--- src/rtl/fetch_unit_pkg.sv ---
// Shared definitions for the fetch stage: next-PC commands, FSM states.
// Optional JAL link capture is enabled by defining JAL_LINK_EN.
package fetch_unit_pkg;

  localparam int DEFAULT_ADDR_W = 16;

  localparam logic [1:0] PC_HOLD   = 2'b00;
  localparam logic [1:0] PC_INC    = 2'b01;
  localparam logic [1:0] PC_JUMP   = 2'b10;
  localparam logic [1:0] PC_BRANCH = 2'b11;

  typedef enum logic {
    IDLE = 1'b0,
    REQ  = 1'b1
  } state_t;

endpackage

--- src/rtl/fetch_unit_next_pc.sv ---
// Combinational next-PC select: hold, increment, jump or PC-relative branch.
// All sums wrap modulo 2^ADDR_W.
module next_pc_calc
  import fetch_unit_pkg::*;
#(
  parameter int ADDR_W = DEFAULT_ADDR_W
) (
  input  logic [ADDR_W-1:0] pc,
  input  logic [1:0]        pcEn,
  input  logic [ADDR_W-1:0] target,
  input  logic [7:0]        disp,
  output logic [ADDR_W-1:0] pcInc,
  output logic [ADDR_W-1:0] nextPc
);

  logic [ADDR_W-1:0] dispExt;

  assign dispExt = {{(ADDR_W-8){disp[7]}}, disp};
  assign pcInc   = pc + ADDR_W'(1);

  always_comb begin
    nextPc = pc;
    unique case (1'b1)
      pcEn == PC_HOLD:   nextPc = pc;
      pcEn == PC_INC:    nextPc = pcInc;
      pcEn == PC_JUMP:   nextPc = target;
      pcEn == PC_BRANCH: nextPc = pc + dispExt;
      default:           nextPc = pc;
    endcase
  end

endmodule

--- src/rtl/fetch_unit.sv ---
// PC + instruction register stage with req/ack instruction fetch.
// Define JAL_LINK_EN to add the linkAddr return-address register.
module fetch_unit
  import fetch_unit_pkg::*;
#(
  parameter int                ADDR_W   = DEFAULT_ADDR_W,
  parameter logic [ADDR_W-1:0] RESET_PC = '0
) (
  input  logic              clk,
  input  logic              reset,
  input  logic              fetch,
  input  logic [1:0]        pcEn,
  input  logic              isJal,
  input  logic [15:0]       jumpTarget,
  output logic              memReq,
  output logic [ADDR_W-1:0] memAddr,
  input  logic              memAck,
  input  logic [15:0]       memData,
  output logic [15:0]       instruction,
  output logic              instrValid,
  output logic              busy,
  output logic [ADDR_W-1:0] pc
`ifdef JAL_LINK_EN
  ,
  output logic [ADDR_W-1:0] linkAddr
`endif
);

  state_t            state;
  state_t            nextState;
  logic [ADDR_W-1:0] pcInc;
  logic [ADDR_W-1:0] pcNext;
  logic              pcCmd;
  logic              ackd;

  next_pc_calc #(
    .ADDR_W(ADDR_W)
  ) u_next_pc (
    .pc    (pc),
    .pcEn  (pcEn),
    .target(jumpTarget[ADDR_W-1:0]),
    .disp  (instruction[7:0]),
    .pcInc (pcInc),
    .nextPc(pcNext)
  );

  assign pcCmd   = (state == IDLE) && (pcEn != PC_HOLD);
  assign ackd    = (state == REQ) && memAck;
  assign memReq  = (state == REQ);
  assign busy    = (state == REQ);
  assign memAddr = pc;

  always_ff @(posedge clk) begin
    if (reset) state <= IDLE;
    else       state <= nextState;
  end

  always_comb begin
    nextState = state;
    case (state)
      IDLE:    if (fetch)  nextState = REQ;
      REQ:     if (memAck) nextState = IDLE;
      default: nextState = IDLE;
    endcase
  end

  // pc only moves in IDLE, so memAddr is stable for the whole request
  always_ff @(posedge clk) begin
    if (reset) begin
      pc          <= RESET_PC;
      instruction <= '0;
      instrValid  <= 1'b0;
    end else begin
      if (pcCmd) begin
        pc         <= pcNext;
        instrValid <= 1'b0;
      end
      if (ackd) begin
        instruction <= memData;
        instrValid  <= 1'b1;
      end
    end
  end

`ifdef JAL_LINK_EN
  always_ff @(posedge clk) begin
    if (reset)
      linkAddr <= '0;
    else if (pcCmd && pcEn == PC_JUMP && isJal)
      linkAddr <= pcInc;
  end
`else
  logic unused_jal;
  assign unused_jal = isJal ^ (^pcInc);
`endif

endmodule
--- config.mk ---
export PLATFORM = ihp-sg13g2
export DESIGN_NAME = fetch_unit
export DESIGN_NICKNAME = d
export VERILOG_FILES = /design/src/rtl/fetch_unit_pkg.sv /design/src/rtl/fetch_unit_next_pc.sv /design/src/rtl/fetch_unit.sv
export SDC_FILE = /design/constraint.sdc
export NUM_CORES = 1
export LEC_CHECK = 0
export BUFFER_PORTS_ARGS = -buffer_cell sg13g2_buf_2
export CORE_UTILIZATION = 30
export DETAILED_ROUTE_END_ITERATION = 10
export GPL_TIMING_DRIVEN = 0
export PLACE_DENSITY = 0.55
export SLEW_MARGIN = 20
export SYNTH_ARGS = -nofsm -noshare
export SYNTH_HDL_FRONTEND = slang
export SYNTH_SLANG_ARGS = --single-unit
export TNS_END_PERCENT = 5
--- constraint.sdc ---
create_clock -name clk -period 1.6 [get_ports clk]
set_input_delay 0.16 -clock clk [delete_from_list [all_inputs] [get_ports clk]]
set_output_delay 0.16 -clock clk [all_outputs]
set_load 0.01 [all_outputs]
# Word level (Yosys, flattened, before mapping)
# Cells that the tools add are included.
op_classes:
  bitwise_logic: 1
  n_addsub: 2
  n_reduce_logical: 6
  muxes: 6
  n_eq_ne: 3
ops:
  columns: ["op", "count"]
  rows:
  - ["one-hot mux 16 bit (3 select lines)", 1]
  - ["adder 16 x 1 -> 16 bit, second input constant", 1]
  - ["adder 16 bit", 1]
  - ["equality test 2 bit, second input constant", 2]
  - ["2-to-1 mux 1 bit", 4]
  - ["nonzero test 2 bit", 2]
  - ["nonzero test 3 bit", 1]
  - ["equality test 2 x 1 -> 1 bit, second input constant", 1]
  - ["logical AND 1 bit", 2]
  - ["one-hot mux 1 bit (2 select lines)", 1]
  - ["AND reduction 2 bit", 1]
  - ["inverter 1 bit", 1]
totals:
  regBits: 34
  in_bits: 39

# Logic depth before layout (Yosys ltp)
# Gate-level depths: netlist of run 1.
logic_depth:
  ltp_word: 4
  depth_mapped: 10
  mapped_depth_nobuf: 8

# Hierarchy
# From an unflattened synthesis of run 1, not the netlist that was laid out.
unflattened:
  cells_unflattened: 432
  hier_area_um2: 5729.6
modules_own_cells:
  columns: ["mod", "area_each_um2", "n_inst", "cells_per_inst"]
  rows:
  - ["fetch_unit", 2968.4, 1, 167]
  - ["next_pc_calc", 2761.3, 1, 265]

# Worst setup path after synthesis of run 1
# Ideal clock, no wire load.
synth_timing:
  path_kind: "reg-to-reg"
  from: "register pc[4] (netlist: memAddr[4])"
  to: "register pc[10] (netlist: memAddr[10])"
  setup_slack_ps: 204
  path_stages_with_launch: 10
  n_path_buf: 1
  synth_period_minus_slack_ps: 1396
  t_required_ps: 1475
  setup_ps: 125
  arrival_time_ps: 1271
  path_cell_list: "dfrbpq_1 > buf_4 > a22oi_1 > a221oi_1 > nand3_1 > a21oi_2 > nor2_1 > mux2_1 > mux2_1 > nand3_1"
synth_via:
  elab_chain_len: 2
synth_lines:
  columns: ["element", "line_no", "source"]
  rows:
  - ["start: declaration", "fetch_unit.sv:22", "output logic [ADDR_W-1:0] pc"]
  - ["start signal: assignment", "fetch_unit.sv:75", "pc <= pcNext;"]
  - ["adder 16 bit / adder 16 x 1 -> 16 bit (equally long branches)", "fetch_unit_next_pc.sv:27, fetch_unit_next_pc.sv:19", null]
  - ["one-hot mux 16 bit (3 select lines) *", "fetch_unit_next_pc.sv:23", "unique case (1'b1)"]
# Mark *: on every way between the ends. The rest lies on a longest branch, timed or not.
# A chain may end at the register's enable or synchronous reset.

# Worst setup path in the final report of run 1
layout_timing:
  from: "input pcEn[0]"
  to: "register pc[10] (netlist: memAddr[10])"
layout_via:
  elab_chain_len: 3
layout_lines:
  columns: ["element", "line_no", "source"]
  rows:
  - ["start: declaration", "fetch_unit.sv:12", "input logic [1:0] pcEn,"]
  - ["equality test 2 bit (tied with other cells)", "fetch_unit_next_pc.sv:27", "pcEn == PC_BRANCH: nextPc = pc + dispExt;"]
  - ["nonzero test 3 bit (no line) / logical AND 1 bit (equally long branches)", null, null]
  - ["AND reduction 2 bit (no line)", null, null]
# Parallel ways exist; a longest one is shown, timed or not.

==> results.py, run 1 <==
metrics = {
    "floorplan": {
        "num_rows": 33,
        "coreArea_um2": 15690,
        "initial_core_util_pct": 30.58,
        "io_pins": 90,
        "die_h_um": 161.5,
        "taps": 0,
        "dieArea_um2": 26070,
        "die_w_um": 161.5,
    },
    "clock_network": {
        "cts_tree": "done",
        "clk_latency_ps": 240,
        "cts_sinks": 34,
        "clockRootBuffer": "buf_4",
        "numCtsBuffers": 9,
        "path_clk_slew_ps": 50,
        "cts_max_level": 3,
        "ctsLongestPathBuffers": 2,
        "hold_buffers": 0,
    },
    "synthesis": {
        "synth_simple_gate_area_share_pct": 30.07,
        "synth_comb_area_leader": "simple AND/OR/NAND/NOR gates",
        "synthCells": 363,
        "synthTopCellsByCount": "nand2_1, dfrbpq_1, o21ai_1",
        "synth.top_cell.area_share_pct": 34.72,
        "synthXorXnorAreaFrac_pct": 2.421,
        "muxShareOfSynthArea_pct": 1.891,
        "synth_compound_area_share_pct": 21.96,
        "synth_largest_area_cell": "dfrbpq_1",
        "ys_seq_area_share_pct": 34.72,
        "syn_area_um2": 4797,
        "ys_warn_count": 1,
        "syn_area_per_cell_um2": 13.22,
        "synth_top_cells_by_area": "dfrbpq_1, nand2_1, o21ai_1",
        "synth_cell_type_count": 35,
        "yosys.cell_count.top_type": "nand2_1",
        "synth_seq_cells": 34,
        "ys.flop_type": "dfrbpq_1",
    },
    "setup_path": {
        "cp.arrival_ps": 1670,
        "crit_chain": "buf_2 -> buf_8 -> buf_2 -> buf_8 -> buf_4 -> a22oi_1 -> a221oi_1 -> buf_2 -> nand3_1 -> a21oi_2 -> nor2_1 -> mux2_1 -> mux2_1 -> nand3_1",
        "startpoint": "pcEn[0]",
        "crit_fanout": 8,
        "r2r_end": "memAddr[5]$_SDFFE_PP0P_",
        "slowest_stage": "a21oi_2",
        "critPathMaxStageDelay_ps": 160,
        "worst_setup_path_start_kind": "primary input",
        "rr_worst_depth": 11,
        "r2r_start": "instruction[1]$_SDFFE_PP0P_",
        "rrSetupSlack_ps": 80,
        "crit_top_cell": "buf_2",
        "worstSetupPathType": "primary input to flip-flop",
        "cp.required_ps": 1720,
        "end_kind": "flip-flop",
    },
    "global_routing": {
        "grt_pass1_vias": 3174,
        "grt_max_degree": 9,
        "grt_pass1_wl_um": 21120,
        "overflow": 0,
        "grt_antenna_before_repair": 0,
        "grtUsageTotal_pct": 7.150,
    },
    "worst_hold_path": {
        "hold_class": "primary input to flip-flop",
        "hold_path.startpoint": "memData[5]",
        "min_to": "instruction[5]$_SDFFE_PP0P_",
        "hold_depth": 3,
    },
    "sta": {
        "maxSlewViolCount": 0,
        "finalHoldViolCount": 0,
        "fmax_mhz": 647.0,
        "max_slew_margin_pct": 90.67,
        "worst_pin_slew_ps": 233.9,
        "fanout_violations": 0,
        "min_period_ps": 1546,
        "setup_tns_ps": 0,
        "setup_viol": 0,
        "post-route-period-util_pct": 96.60,
        "rsz0062_at_grt": "yes",
        "fin_worst_skew_ps": 11.06,
    },
    "pwr": {
        "clock_power_share_pct": 22.5,
        "power.density_nw_per_um2": 307.1,
        "p_sw_share_pct": 22.67,
        "seqPwrFrac_pct": 59.6,
        "irDropWorstVdd_uv": 8064,
        "p_int_w": 0.001590,
        "net-switching-power_w": 0.0004665,
        "power_leakage_nw": 588.0,
        "combPwrFrac_pct": 17.9,
    },
    "route": {
        "via_count": 3197,
        "wl_metal3_um": 6413,
        "finalWirelength_um": 13870,
        "wl_metal2_um": 6888,
        "ant_nets": 0,
        "top_layer_used": "Metal4",
        "vias_per_cell": 5.729,
        "wire_per_inst_um": 24.86,
        "dr_wl_metal4_um": 570,
        "drc_errors": 0,
        "drtPass1Iterations": 4,
        "drt_first_iter_violations": 160,
    },
    "cells_and_area": {
        "diodes": 0,
        "final_cell_count_no_fill": 558,
        "syn_to_final_growth_pct": 39.64,
        "finalNetCount": 593,
        "regArea_um2": 1684,
        "multi_input_area_um2": 2765,
        "fill_cells": 1040,
        "drive_gt1_share_pct": 28.14,
    },
    "place": {
        "io_buffers": 88,
        "hpwl_um": 10920,
        "routabilityCongestion": 0.5130,
        "dp_cells": 516,
    },
    "job": {
        "max_cap_violations": 0,
    },
    "outcome": {
        "run_status": "finished, final reports clean",
    },
}
## power by group through the flow
| stage | sequential, W | clock [W] | combinational (W) |
|---|---|---|---|
| after floorplan | 0.00124 | 0 | 0.000166 |
| after CTS | 0.00122 | 0.000478 | 0.000343 |
| after global routing | 0.00123 | 0.000527 | 0.000405 |
| after detailed placement | 0.00124 | 0 | 0.000329 |
| final | 0.00123 | 0.000464 | 0.000367 |
| after global placement | 0.00125 | 0 | 0.000292 |
## logic make-up after synthesis
| group | Yosys count |
|---|---|
| buffers and inverters | 52 |
| XOR/XNOR | 8 |
| other | 1 |
| multiplexers | 5 |
| flip-flops | 34 |
| AND/OR/NAND/NOR | 162 |
| AO/OA/AOI/OAI | 101 |
## placed cells by master (no fill, tap or decap), types with 16 or more instances in the layout
master	count
inv_1	19
a22oi_1	16
buf_2	100
buf_1	67
buf_4	17
a21oi_1	27
tiehi	34
o21ai_1	32
nor2_1	26
nand2_1	52
nand3_1	18
dfrbpq_1	24
## layout make-up
class,instances,share of cell area (%)
multi-input cells,276,41.28
flip-flops and latches,34,25.14
repair buffers,151,21.37
plain buffers,35,5.038
tie cells,34,3.684
clock buffers,9,1.950
inverters,13,1.056
clock inverters,6,0.4875
## critical path: cells and delay by family
kind            cells  cell delay [ps]
compound gates      3              320
buf+inv             6              610
mux                 2              280
simple gates        3              290
## metrics by stage
stage / setup slack, ps / hold WS [ps] / cell area (um2) / total power [W] / util (%)
6_report: 54.41 / 89.63 / 6699 / 0.002057 / 42.70
5_1_grt: -50.44 / 65.34 / 6699 / 0.002161 / 42.70
4_1_cts: 3.147 / 73.32 / 6407 / 0.002042 / 40.84
3_5_place_dp: -507.6 / 294.2 / 6067 / 0.001565 / 38.68
3_3_place_gp: -79.48 / 286.3 / 5835 / 0.001538 / 37.20
2_1_floorplan: 204.3 / 265.8 / 5037 / 0.001410 / -
## sequential cells by signal, indices dropped and copies added, names as in the netlist
signal / flops
instruction: 16
memAddr: 16
busy: 1
instrValid: 1
## worst max-delay path by stage
| stage | to | slack [ps] |
|---|---|---|
| 2_1_floorplan | memAddr[10]$_SDFFE_PP0P_ | 200 |
| 3_3_place_gp | memAddr[7]$_SDFFE_PP0P_ | -80 |
| 3_5_place_dp | memAddr[5]$_SDFFE_PP0P_ | -510 |
| 4_1_cts | memAddr[7]$_SDFFE_PP0P_ | 3 |
| 5_1_grt | memAddr[7]$_SDFFE_PP0P_ | -50 |
| 6_report | memAddr[10]$_SDFFE_PP0P_ | 50 |
## what timing repair did
action                                  CTS  global route
pin swaps                                 8            22
resized for setup                        28            37
setup buffers                            12            19
endpoints found under the setup margin   15            16
## per-layer routing
metal / track usage, % / vias up
Metal5: 0 / -
Metal4: 0.1219 / 0
Metal3: 11.75 / 93
Metal2: 17.37 / 1448
Metal1: - / 1656
(Power assumes the default switching activity.)
==> run 2, diff against run 1 <==
- clock period: 1.6 -> 1.9 ns (I/O delays scaled with it)
==> results.py, run 2 (synthesis gave the netlist of run 1 again) <==
metrics = {
    "route": {
        "drc_errors": 0,
        "top_layer_used": "Metal4",
        "wl_metal3_um": 6309,
        "drt_first_iter_violations": 212,
        "wl_metal2_um": 6721,
        "wire_per_inst_um": 25.19,
        "drtPass1Iterations": 4,
        "via_count": 3080,
        "finalWirelength_um": 13400,
        "ant_nets": 0,
        "dr_wl_metal4_um": 371,
        "vias_per_cell": 5.789,
    },
    "cells_and_area": {
        "syn_to_final_growth_pct": 30.56,
        "diodes": 0,
        "fill_cells": 1070,
        "post-route-util_pct": 39.93,
        "finalNetCount": 567,
        "drive_gt1_share_pct": 23.87,
        "final_cell_mix": "buf_2, nand2_1, buf_1",
        "final_common_cell": "buf_2",
    },
    "clock_network": {
        "cts_max_level": 3,
        "cts_sinks": 34,
        "numCtsBuffers": 9,
        "path_clk_slew_ps": 50,
        "clockRootBuffer": "buf_4",
        "cts_tree": "done",
        "clk_latency_ps": 240,
        "ctsLongestPathBuffers": 2,
    },
    "place": {
        "routabilityCongestion": 0.5130,
        "hpwl_um": 10920,
        "io_buffers": 88,
    },
    "global_routing": {
        "grt_antenna_before_repair": 0,
        "grt_max_degree": 9,
        "grt_pass1_wl_um": 20830,
        "grt_pass1_vias": 3133,
        "grtUsageTotal_pct": 7.067,
        "overflow": 0,
    },
    "sta": {
        "max_slew_margin_pct": 86.26,
        "post-route-period-util_pct": 92.91,
        "maxSlewViolCount": 0,
        "rsz0062_at_grt": "yes",
        "min_period_ps": 1765,
        "worst_pin_slew_ps": 344.4,
        "fanout_violations": 0,
        "setup_viol": 0,
        "fmax_mhz": 566.5,
        "finalHoldViolCount": 0,
        "fin_worst_skew_ps": 12.59,
    },
    "setup_path": {
        "worst_setup_path_start_kind": "primary input",
        "cp.required_ps": 2010,
        "crit_fanout": 8,
        "worstSetupPathType": "primary input to flip-flop",
        "slowest_stage": "nor2b_1",
        "cp.arrival_ps": 1870,
        "critPathMaxStageDelay_ps": 200,
        "crit_chain": "buf_2 -> buf_8 -> buf_1 -> buf_2 -> buf_2 -> nor2b_1 -> buf_1 -> buf_2 -> buf_1 -> buf_1 -> nor3_1 -> o21ai_1 -> nand4_1",
        "end_kind": "flip-flop",
    },
    "pwr": {
        "seqPwrFrac_pct": 60.4,
        "power.density_nw_per_um2": 271.5,
        "power_leakage_nw": 604.3,
        "net-switching-power_w": 0.0003874,
        "p_total_w": 0.001700,
        "p_int_w": 0.001312,
        "clock_power_share_pct": 23.1,
        "combPwrFrac_pct": 16.5,
        "p_sw_share_pct": 22.79,
        "irDropWorstVdd_uv": 5960,
    },
    "floorplan": {
        "taps": 0,
        "die_h_um": 161.5,
        "coreArea_um2": 15690,
        "die_w_um": 161.5,
        "dieArea_um2": 26070,
        "num_rows": 33,
        "initial_core_util_pct": 30.58,
        "io_pins": 90,
    },
    "job": {
        "max_cap_violations": 0,
    },
    "outcome": {
        "run_status": "finished, final reports clean",
    },
    "worst_hold_path": {
        "hold_class": "primary input to flip-flop",
    },
}
[run 2: cell count changes in the layout (fill, tap and decap cells not counted), sizes merged]
cell / previous run / this run
buf: 195 / 169
[run 2: stage by stage]
step	setup WS [ps]	hold WS (ps)	setup TNS, ps	cell area, um2	cells
after floorplan	504.3	295.8	0	5037	396
after global placement	190.5	286.3	0	5835	484
after detailed placement	-237.6	294.2	-3002	6067	516
after CTS	12.07	103.3	0	6231	531
after global routing	-19.89	95.59	-40.90	6263	532
final	134.8	117.3	0	6263	532
[run 2: layer usage]
layer	GRT usage (%)	vias up
Metal2	17.00	1397
Metal3	11.74	74
Metal4	0.1219	0
Metal5	0	-
Metal1	-	1609
[run 2: cell type report]
cell class	count	area [um2]	area share (%)
multi-input cells	276	2714	43.34
flip-flops and latches	34	1666	26.59
inverters	13	70.76	1.130
tie cells	34	246.8	3.940
repair buffers	121	1052	16.80
plain buffers	39	350.2	5.591
clock buffers	9	130.6	2.086
clock inverters	6	32.66	0.5214
[run 2: final timing paths]
| kind | from | to | slack [ps] | cells after the start |
|---|---|---|---|---|
| min reg2reg | instruction[11]$_SDFFE_PP0P_ | instruction[11]$_SDFFE_PP0P_ | 300 | 2 |
| min | memData[5] | instruction[5]$_SDFFE_PP0P_ | 120 | 3 |
| max | pcEn[1] | memAddr[13]$_SDFFE_PP0P_ | 130 | 13 |
| max reg2reg | memAddr[0]$_SDFFE_PP0P_ | memAddr[5]$_SDFFE_PP0P_ | 150 | 11 |
[run 2: what timing repair did]
action,4_1_cts,5_1_grt
setup buffers,0,1
gates resized for setup,0,10
hold buffers,0,0
setup endpoints to repair,0,15
[run 2: power by group through the flow]
stage               sequential, W  combinational (W)  clock (W)
finish                    0.00103           0.000281   0.000392
global route              0.00103           0.000313   0.000443
CTS                       0.00103           0.000278   0.000403
detailed placement        0.00104           0.000277          0
global placement          0.00105           0.000246          0
floorplan                 0.00105           0.000140          0
[run 2: critical path: cells and delay by family]
family,cells,cell delay [ps]
AO/OA/AOI/OAI,1,50
buffers and inverters,9,1250
AND/OR/NAND/NOR,3,370
==> run 3, diff against run 2 <==
- ABC_CLOCK_PERIOD_IN_PS: not set -> 1900
- CORE_UTILIZATION: 30 -> 55
- GPL_TIMING_DRIVEN: 0 -> not set
- PLACE_DENSITY: 0.55 -> 0.89
==> results.py, run 3 (synthesis gave the netlist of run 1 again) <==
metrics = {
    "outcome": {
        "run_status": "finished, final reports clean",
    },
    "clock_network": {
        "post_cts_resized": 0,
        "cts_tree": "done",
        "numCtsBuffers": 9,
        "cts_sinks": 34,
        "clockRootBuffer": "buf_4",
        "ctsLongestPathBuffers": 2,
        "postCtsSetupBuffers": 0,
        "hold_buffers": 0,
        "clk_latency_ps": 230,
        "cts_max_level": 3,
        "path_clk_slew_ps": 40,
    },
    "cells_and_area": {
        "final_area_um2": 5982,
        "syn_to_final_growth_pct": 24.70,
        "diodes": 0,
        "final_common_cell": "buf_2",
        "finalNetCount": 538,
        "fill_cells": 465,
        "final_cell_mix": "buf_2, nand2_1, buf_1",
        "regArea_um2": 1666,
        "drive_gt1_share_pct": 21.47,
        "multi_input_area_um2": 2703,
    },
    "floorplan": {
        "coreArea_um2": 8448,
        "initial_core_util_pct": 56.79,
        "taps": 0,
        "io_pins": 90,
        "dieArea_um2": 16490,
        "die_h_um": 128.4,
        "num_rows": 24,
        "die_w_um": 128.4,
    },
    "global_routing": {
        "grt_pass1_vias": 3014,
        "grt_antenna_before_repair": 0,
        "metal3_usage_pct": 15.08,
        "grtUsageTotal_pct": 10.21,
        "grt_pass1_wl_um": 18930,
        "overflow": 0,
        "top_usage_layer": "Metal2",
        "grt_max_degree": 9,
        "use_metal2_pct": 26.70,
        "use_metal4_pct": 0.5195,
    },
    "sta": {
        "maxSlewViolCount": 0,
        "max_slew_margin_pct": 82.36,
        "setup_viol": 0,
        "finalHoldViolCount": 0,
        "fanout_violations": 0,
        "fmax_mhz": 577.2,
        "worst_pin_slew_ps": 442.2,
        "rsz0062_at_grt": "no",
        "post-route-period-util_pct": 91.18,
        "setup_tns_ps": 0,
        "min_period_ps": 1732,
        "fin_worst_skew_ps": 9.482,
    },
    "setup_path": {
        "worst_setup_path_start_kind": "flip-flop",
        "critPathMaxStageDelay_ps": 310,
        "rr_worst_depth": 9,
        "slowest_stage": "a221oi_1",
        "r2r_start": "instruction[2]$_SDFFE_PP0P_",
        "crit_chain": "a21oi_1 -> nor2_1 -> a221oi_1 -> buf_1 -> a21oi_2 -> nor3_2 -> a22oi_1 -> xor2_1 -> o21ai_1",
        "cp.arrival_ps": 1820,
        "end_kind": "flip-flop",
        "crit_fanout": 8,
        "startpoint": "instruction[2]$_SDFFE_PP0P_",
        "cp.required_ps": 1990,
        "worstSetupPathType": "flip-flop to flip-flop",
    },
    "route": {
        "vias_per_cell": 6.105,
        "finalWirelength_um": 12020,
        "drt_first_iter_violations": 346,
        "drc_errors": 0,
        "drtPass1Iterations": 4,
        "ant_nets": 0,
        "wire_per_inst_um": 23.90,
        "via_count": 3071,
    },
    "place": {
        "io_buffers": 88,
        "hpwl_um": 9717,
        "routabilityCongestion": 0.5313,
        "dpl_cell_area_um2": 5819,
    },
    "pwr": {
        "power_leakage_nw": 174.9,
        "irDropWorstVdd_uv": 3512,
        "power.density_nw_per_um2": 277.1,
    },
    "worst_hold_path": {
        "hold_path.startpoint": "reset",
        "hold_class": "primary input to flip-flop",
        "hold_depth": 2,
    },
    "job": {
        "max_cap_violations": 0,
    },
}
## run 3: worst paths after layout
kind	to	slack [ps]
hold / removal	instruction[11]$_SDFFE_PP0P_	120
setup reg to reg	memAddr[14]$_SDFFE_PP0P_	170
hold reg to reg	instruction[15]$_SDFFE_PP0P_	300
setup / recovery	memAddr[14]$_SDFFE_PP0P_	170
## run 3: critical path, delay by kind of cell (launching register included)
kind | cells | cell delay, ps
buffers and inverters | 1 | 210
AOI/OAI and AO/OA | 5 | 770
and+or+nand+nor | 2 | 260
DFF | 1 | 240
xor gates and xnor gates | 1 | 120
## run 3: power breakdown
part | total, W | switching (W) | internal (W)
Sequential | 0.00103 | 0.0000245 | 0.00101
Clock | 0.000375 | 0.000191 | 0.000183
Combinational | 0.000250 | 0.000146 | 0.000104
## run 3: routing by layer
metal	share of wire [%]	vias up	routed length, um
Metal5	0.47	-	57
Metal4	7.5	10	904
Metal3	42	191	5073
Metal2	50	1326	5988
Metal1	-	1544	-
## run 3: cell type report
class	count	share of cell area (%)
Clock buffer	9	2.184
Inverter	13	1.183
Timing Repair Buffer	131	18.93
Sequential cell	34	27.84
Tie cell	34	4.125
Multi-Input combinational cell	276	45.19
Clock inverter	6	0.5460
## run 3: through the flow
stage,instances,worst slack [ps],utilization (%),hold slack (ps),total power [W]
3_3_place_gp,488,114.7,68.88,284.7,0.001281
5_1_grt,503,22.56,70.81,103.3,0.001727
3_5_place_dp,488,70.69,68.88,291.8,0.001291
2_1_floorplan,396,504.3,-,295.8,0.001187
6_report,503,167.6,70.81,122.8,0.001658
4_1_cts,503,183.4,70.81,112.2,0.001663
